**src/rtl/switch_input_port_if.sv**
```systemverilog
// Processor-side handshake bundle for the switch input port:
// request/ack from the processor, captured data plus status back to it.
interface switch_input_port_if #(
    parameter int DATA_WIDTH = 16
);
    logic                  req;
    logic                  ack;
    logic [DATA_WIDTH-1:0] data;
    logic                  valid;
    logic                  waiting;

    // Processor drives req/ack and consumes data/status
    modport master (
        output req,
        output ack,
        input  data,
        input  valid,
        input  waiting
    );

    // Input port consumes req/ack and returns data/status
    modport slave (
        input  req,
        input  ack,
        output data,
        output valid,
        output waiting
    );
endinterface

```
**src/rtl/switch_input_port.sv**
```systemverilog
// Switch input port: synchronizes the slide switches and a bouncing
// active-low pushbutton, debounces the button, and hands one captured
// switch value to the processor per key press over a valid/ack handshake.
module switch_input_port #(
    parameter int DATA_WIDTH      = 16,
    parameter int DEBOUNCE_CYCLES = 250000
) (
    input  logic                  clk,
    input  logic                  rst_n,
    input  logic [DATA_WIDTH-1:0] sw_i,
    input  logic                  key_i,
    switch_input_port_if.slave    proc
);

    localparam int CNT_W = (DEBOUNCE_CYCLES > 2) ? $clog2(DEBOUNCE_CYCLES) : 1;
    // The debounced level flips on the edge where the counter would reach
    // DEBOUNCE_CYCLES-1, so the compare value is one below that.
    localparam logic [CNT_W-1:0] CNT_LAST = CNT_W'(DEBOUNCE_CYCLES - 2);

    typedef enum logic [1:0] {
        IDLE         = 2'd0,
        WAIT_PRESS   = 2'd1,
        VALID        = 2'd2,
        WAIT_RELEASE = 2'd3
    } state_t;

    logic [DATA_WIDTH-1:0] sw_meta_q, sw_sync_q;
    logic                  key_meta_q, key_sync_q;
    logic [1:0]            fill_q;
    logic                  armed_q, armed_d;
    logic                  key_db_q, key_db_d;
    logic [CNT_W-1:0]      cnt_q, cnt_d;
    logic                  press_evt;
    state_t                state_q, state_d;
    logic [DATA_WIDTH-1:0] data_q, data_d;
    logic                  valid_q, valid_d;
    logic                  waiting_q, waiting_d;

    // Two-flop synchronizers for the asynchronous switch and key inputs
    always_ff @(posedge clk or negedge rst_n) begin
        if (!rst_n) begin
            sw_meta_q  <= '0;
            sw_sync_q  <= '0;
            key_meta_q <= 1'b1;
            key_sync_q <= 1'b1;
        end else begin
            sw_meta_q  <= sw_i;
            sw_sync_q  <= sw_meta_q;
            key_meta_q <= key_i;
            key_sync_q <= key_meta_q;
        end
    end

    // Debouncer next-state: count differing cycles, flip level when stable
    // long enough. Press events need the key to have been seen released
    // since reset (armed), so a key held through reset cannot fire.
    always_comb begin
        key_db_d  = key_db_q;
        cnt_d     = '0;
        press_evt = 1'b0;
        armed_d   = armed_q | (fill_q[1] & key_sync_q);
        if (key_sync_q != key_db_q) begin
            if (cnt_q == CNT_LAST) begin
                key_db_d  = key_sync_q;
                press_evt = key_db_q & armed_q;
            end else begin
                cnt_d = cnt_q + CNT_W'(1);
            end
        end
    end

    // Debouncer state; fill_q marks when the sync pipe holds real samples
    always_ff @(posedge clk or negedge rst_n) begin
        if (!rst_n) begin
            key_db_q <= 1'b1;
            cnt_q    <= '0;
            fill_q   <= 2'b00;
            armed_q  <= 1'b0;
        end else begin
            key_db_q <= key_db_d;
            cnt_q    <= cnt_d;
            fill_q   <= {fill_q[0], 1'b1};
            armed_q  <= armed_d;
        end
    end

    // Handshake FSM next-state, capture, and registered-output next values
    always_comb begin
        state_d = state_q;
        data_d  = data_q;
        case (state_q)
            IDLE: begin
                if (proc.req) state_d = WAIT_PRESS;
            end
            WAIT_PRESS: begin
                if (!proc.req) begin
                    state_d = IDLE;
                end else if (press_evt) begin
                    data_d  = sw_sync_q;
                    state_d = VALID;
                end
            end
            VALID: begin
                if (proc.ack) state_d = WAIT_RELEASE;
            end
            WAIT_RELEASE: begin
                if (key_db_q) state_d = IDLE;
            end
            default: state_d = IDLE;
        endcase
        valid_d   = (state_d == VALID);
        waiting_d = (state_d == WAIT_PRESS);
    end

    // FSM state and registered outputs
    always_ff @(posedge clk or negedge rst_n) begin
        if (!rst_n) begin
            state_q   <= IDLE;
            data_q    <= '0;
            valid_q   <= 1'b0;
            waiting_q <= 1'b0;
        end else begin
            state_q   <= state_d;
            data_q    <= data_d;
            valid_q   <= valid_d;
            waiting_q <= waiting_d;
        end
    end

    assign proc.data    = data_q;
    assign proc.valid   = valid_q;
    assign proc.waiting = waiting_q;

endmodule
```
**src/flat_wrapper.sv**
```systemverilog
// flat-port wrapper written by rule: the top's interface ports become plain ports
module switch_input_port_flat 
#(
    parameter int DATA_WIDTH      = 16,
    parameter int DEBOUNCE_CYCLES = 250000
)
  (clk, rst_n, sw_i, key_i, proc_req, proc_ack, proc_data, proc_valid, proc_waiting);
  switch_input_port_if #(.DATA_WIDTH(DATA_WIDTH)) proc_i ();
  input  logic clk;
  input  logic rst_n;
  input  logic [DATA_WIDTH-1:0] sw_i;
  input  logic key_i;
  input wire logic [$bits(proc_i.req)-1:0] proc_req;
  input wire logic [$bits(proc_i.ack)-1:0] proc_ack;
  output wire logic [$bits(proc_i.data)-1:0] proc_data;
  output wire logic [$bits(proc_i.valid)-1:0] proc_valid;
  output wire logic [$bits(proc_i.waiting)-1:0] proc_waiting;
  assign proc_i.req = proc_req;
  assign proc_i.ack = proc_ack;
  assign proc_data = proc_i.data;
  assign proc_valid = proc_i.valid;
  assign proc_waiting = proc_i.waiting;
  switch_input_port #(.DATA_WIDTH(DATA_WIDTH), .DEBOUNCE_CYCLES(DEBOUNCE_CYCLES)) u_core (.clk(clk), .rst_n(rst_n), .sw_i(sw_i), .key_i(key_i), .proc(proc_i));
endmodule
```
**config.mk**
```make
export PLATFORM = asap7
export DESIGN_NAME = switch_input_port_flat
export DESIGN_NICKNAME = d
export VERILOG_FILES = /design/src/rtl/switch_input_port_if.sv /design/src/rtl/switch_input_port.sv /design/src/flat_wrapper.sv
export SDC_FILE = /design/constraint.sdc
export NUM_CORES = 1
export LEC_CHECK = 0
export BUFFER_PORTS_ARGS = -buffer_cell BUFx2_ASAP7_75t_R
export CELL_PAD_IN_SITES_DETAIL_PLACEMENT = 0
export CELL_PAD_IN_SITES_GLOBAL_PLACEMENT = 1
export CORE_UTILIZATION = 44
export CORNER = TC
export DETAILED_ROUTE_END_ITERATION = 8
export PLACE_DENSITY = 0.85
export SLEW_MARGIN = 20
export SYNTH_ARGS = -nofsm -noshare
export SYNTH_HDL_FRONTEND = slang
export SYNTH_SLANG_ARGS = --single-unit
```
**constraint.sdc**
```tcl
# times in ps, capacitances in fF
create_clock -name clk -period 730 [get_ports clk]
set_input_delay 0 -clock clk [delete_from_list [all_inputs] [get_ports clk]]
set_output_delay 0 -clock clk [all_outputs]
set_load 2 [all_outputs]
```
---- Yosys cells after proc, flatten, opt, wreduce, memory -nomap -nowiden ----
Cells that the tools add are included.
word-level totals
  register bits after elaboration ......... 76
  bits of input ports ..................... 21
  output and inout bits ................... 18
operators by class
  add/sub/neg operators ................... 1
  eq/ne operators ......................... 7
  mux-type cells .......................... 10
  bitwise logic cells ..................... 3
  reduce and logical (&&, ||, !) cells .... 3
operator list
  kind                     count
  $mux W18                 2
  $add A18 B1 Y18 const B  1
  $eq A18 B18 Y1 const B   1
  $mux W2                  5
  $pmux W2 S4              1
  $eq A2 B2 Y1 const B     3
  $eq A2 B1 Y1 const B     2
  $reduce_and A3 Y1        1
  $and A1 B1 Y1            2
  $logic_not A2 Y1         1
  $mux W1                  2
  $reduce_and A2 Y1        1
  $ne A1 B1 Y1             1
  $or A1 B1 Y1             1

---- Depth between registers and ports, before layout ----
  depth after elaboration ................. 7
  depth in mapped cells ................... 7
  gate-level depth less buffers ........... 5

---- Worst setup path after synthesis ----
OpenSTA, ideal clock, no wires.
  path type ............................... reg2reg
  start ................................... register u_core.cnt_q[0]
  end ..................................... register u_core.cnt_q[16]
  setup time .............................. 19.7 ps
  arrival ................................. 280.6 ps
  required time ........................... 710.3 ps
  slack ................................... 429.7 ps
  stages on the path, launching flop included .. 7
  period minus slack after synthesis ...... 300.3 ps
  cell sequence ........................... DFFASRHQNx1 > OR5x1 > BUFx6f > OR4x2 > OR3x1 > NAND2x1 > OA211x2
between the ends
  word-level cells in the longest chain between the ends .. 3
  elaborated cells on any way between the ends .. 4
ends and longest elaborated chain
  element                                            line                                              source
  start: declaration                                 switch_input_port.sv:32                           logic [CNT_W-1:0] cnt_q, cnt_d;
  start signal: assignment                           switch_input_port.sv:81                           cnt_q <= cnt_d;
  $add A18 B1 Y18 or $eq A18 B18 Y1 (tied branches)  switch_input_port.sv:67, switch_input_port.sv:63
  $mux W18 (*)                                       switch_input_port.sv:63                           if (cnt_q == CNT_LAST) begin
  $mux W18 (*)                                       switch_input_port.sv:62                           if (key_sync_q != key_db_q) begin
  named net u_core.cnt_d[16]                         switch_input_port.sv:32
Mark *: on every way through the listed nets, which the timed path passes. The rest lies on a longest branch.
A chain may end at the register's enable or synchronous reset.

---- Final worst setup path ----
  start ................................... register u_core.cnt_q[14]
  end ..................................... register u_core.data_q[9] (netlist: u_core.proc.data[9])
between the ends
  word-level cells in the longest chain between the ends .. 4
ends and longest elaborated chain
  element                      line                      source
  $eq A18 B18 Y1               switch_input_port.sv:63
  $mux W1                      switch_input_port.sv:63
  $mux W1                      switch_input_port.sv:62
  $reduce_and A3 Y1 (no line)  n/a
  end signal: assignment       switch_input_port.sv:124  data_q <= data_d;
  end: declaration             switch_input_port.sv:35   logic [DATA_WIDTH-1:0] data_q, data_d;
Every way passes these cells.

==> metrics <==
grt total ovfl=0; Peak Freq=2560 MHz; final wirelength=746 µm; Slew Viols, Final=0; Ys Warns=1; Syn Inst Count=236; height of the die=11.8 µm; fin cells=528; Pre-Repair DR Iteration Count=3; mean area per synthesized cell=0.179 µm²; crit end category=flip-flop; top-area cell type share of the netlist area=68.4%; commonest cells in the netlist=76 x DFFASRHQNx1, 44 x INVx1, 32 x AND3x1, 20 x AOI21x1, 15 x NAND2x1; dpl hpwl=430 µm; Hold Path Stages=5; Clock Path Buffers=2; Pwr Total=183 µW; Seq/Total Area, Yosys=68.4%; Yosys cell types=22; fin util=63.4%; DRT antenna net count=0; top cell type by total area after synthesis=DFFASRHQNx1; Clock power frac=38.1%; cts hold-fix bufs=97; P&R area growth vs syn=38.2%; P_sw=58.9 µW; placed insts=415; status=completed; clock skew=6.77 ps; core area=91.9 µm²; Max VDD drop=1.22 mV; Critical Path Source Type=flip-flop; r2r worst-path depth=5; max-cap viol count=0; clk sinks=76; Final #Nets=474; # IOs=39; GPL Wtd Cong=0.535; drt via density=5.45; fillcell total=446; Internal=124 µW; pin count of the biggest net entering global routing=51; clock root cell=BUFx2; DRC viols=0; global-route wire length before repair=1270 µm; Net Sw Frac=32.2%; drt wl/cell=1.41 µm; Cell Area, Synth=42.2 µm²; critical path class=flip-flop to flip-flop; Final Hold Fails=0; power density over the cells=3140 nW/µm²; setup_tns=0 ps; proportion of layout cells with a drive suffix above 1=36.9%; setup bufs post-CTS=0; CTS tree=built; die area=139 µm²; crit path time final=390 ps; post-CTS resize count=0; logic gate share of total power=10.0%; number of global-route vias before repair=2745; port bufs=38; top post-synthesis cells by area=DFFASRHQNx1 68%, AND3x1 6.6%, AOI21x1 5.5%; Sequential Power Share=51.9%; HP Start=proc_ack; Total GRT Usage=7.18%; predominant post-synthesis flop cell=DFFASRHQNx1; number of CTS-inserted buffers=9; ys async rst share=100%; row count=35; required time worst endpoint=777 ps; Setup crit start=u_core.cnt_q[14]; Setup Viol. Count Final=0; Ant. Diodes=0; FF-to-FF Start=u_core.cnt_q[14]; worst-margin pin slew=196 ps; vias=2876; clock-pin slew on the worst setup and hold paths=40 ps; Slew headroom=38.9%; RSZ-0062 raised after global routing=false; period utilization=53.4%; Starting DRT DRC Count=96; clock latency on the worst-skew pair=67 ps; htree depth=3; Crit path arrival time=437 ps; die width=11.8 µm; hold crit path type=input pin to flip-flop; count leader, synth=DFFASRHQNx1; Initial Util=45.9%; synthesis-stage register bit count=76; worst reg-to-reg setup slack=340 ps; critical-path maximum fanout=21; leakage=39.4 nW
## stage by stage
stage               setup slack [ps]  area [µm²]  hold WS [ps]
finish                           340        58.2          5.44
global route                     325        58.2          2.72
CTS                              341        58.2          4.07
detailed placement               349        49.8          5.48
global placement                 356        49.8          5.39
floorplan                        430        45.5         -26.7
## registers in the layout, summed over array words and instances (netlist names)
signal and flops:
u_core.cnt_q 18, u_core.key_sync_q 1, u_core.state_q 2, u_core.proc.waiting 1
u_core.proc.valid 1, u_core.key_meta_q 1, u_core.sw_meta_q 16, u_core.key_db_q 1
u_core.armed_q 1, u_core.proc.data 16, u_core.fill_q 2, u_core.sw_sync_q 16
## cells in the final DEF, fill, tap and decap left out, types with 2 or more instances in the layout
| master | n |
|---|---|
| BUFx2 | 144 |
| TIEHIx1 | 77 |
| DFFASRHQNx1 | 76 |
| INVx1 | 44 |
| AND3x1 | 32 |
| AOI21x1 | 20 |
| NAND2x1 | 15 |
| OR3x1 | 8 |
| OR2x2 | 6 |
| OAI21x1 | 5 |
| OR4x1 | 4 |
| AND2x2 | 4 |
| NOR2x1 | 3 |
| XOR2x2 | 3 |
| AND4x1 | 2 |
| AND5x1 | 2 |
| OR4x2 | 2 |
| INVx4 | 2 |
| INVx6 | 2 |
## logic make-up after synthesis
kind of cell    share of synthesized area, %
other cells                            0.104
xor+xnor                                1.14
simple gates                            16.9
buf+inv                                 6.02
flops                                   68.4
compound gates                          7.44
## worst max-delay path: stages, from the launching register on
cell         delay [ps]
DFFASRHQNx1          78
OR3x1                45
OR4x1                43
NOR2x1               75
NAND2x1              95
AOI21x1              29
## power groups by stage
stage	Combinational, mW	Sequential [mW]	Clock (mW)
after CTS	0.0177	0.0951	0.0695
after global placement	0.00932	0.0984	0
after global routing	0.0194	0.0953	0.0735
after detailed placement	0.00946	0.0984	0
after floorplan	0.00489	0.0983	0
final	0.0183	0.0951	0.0697
## per-layer routing
layer  wire [µm]  track usage (%)  share of wire (%)  up-vias
M1             -                -                  -     1110
M2           258             14.5                 35     1583
M3           401             15.4                 54      149
M4            55             2.12                7.4       34
M5            32             3.10                4.3        0
M6             0                0                  0        0
M7             0                0                  0        -
## final cells by class
| type | count | area [µm²] | area share (%) |
|---|---|---|---|
| Tap cell | 70 | 2.04 | 3.50 |
| Tie cell | 77 | 3.37 | 5.78 |
| Clock buffer | 10 | 0.831 | 1.43 |
| Multi-Input combinational cell | 109 | 10.8 | 18.5 |
| Sequential cell | 76 | 28.8 | 49.5 |
| Inverter | 44 | 1.92 | 3.30 |
| Clock inverter | 6 | 0.583 | 1.00 |
| Timing Repair Buffer | 136 | 9.93 | 17.0 |
## path summary, 6_finish.rpt
kind / endpoint
max: u_core.proc.data[9]
max in group asynchronous: u_core.key_meta_q
min reg2reg: u_core.fill_q[1]
min in group asynchronous: u_core.sw_meta_q[5]
max reg2reg: u_core.proc.data[9]
min: u_core.state_q[0]
Note: power is estimated with default switching activity, not from simulation.
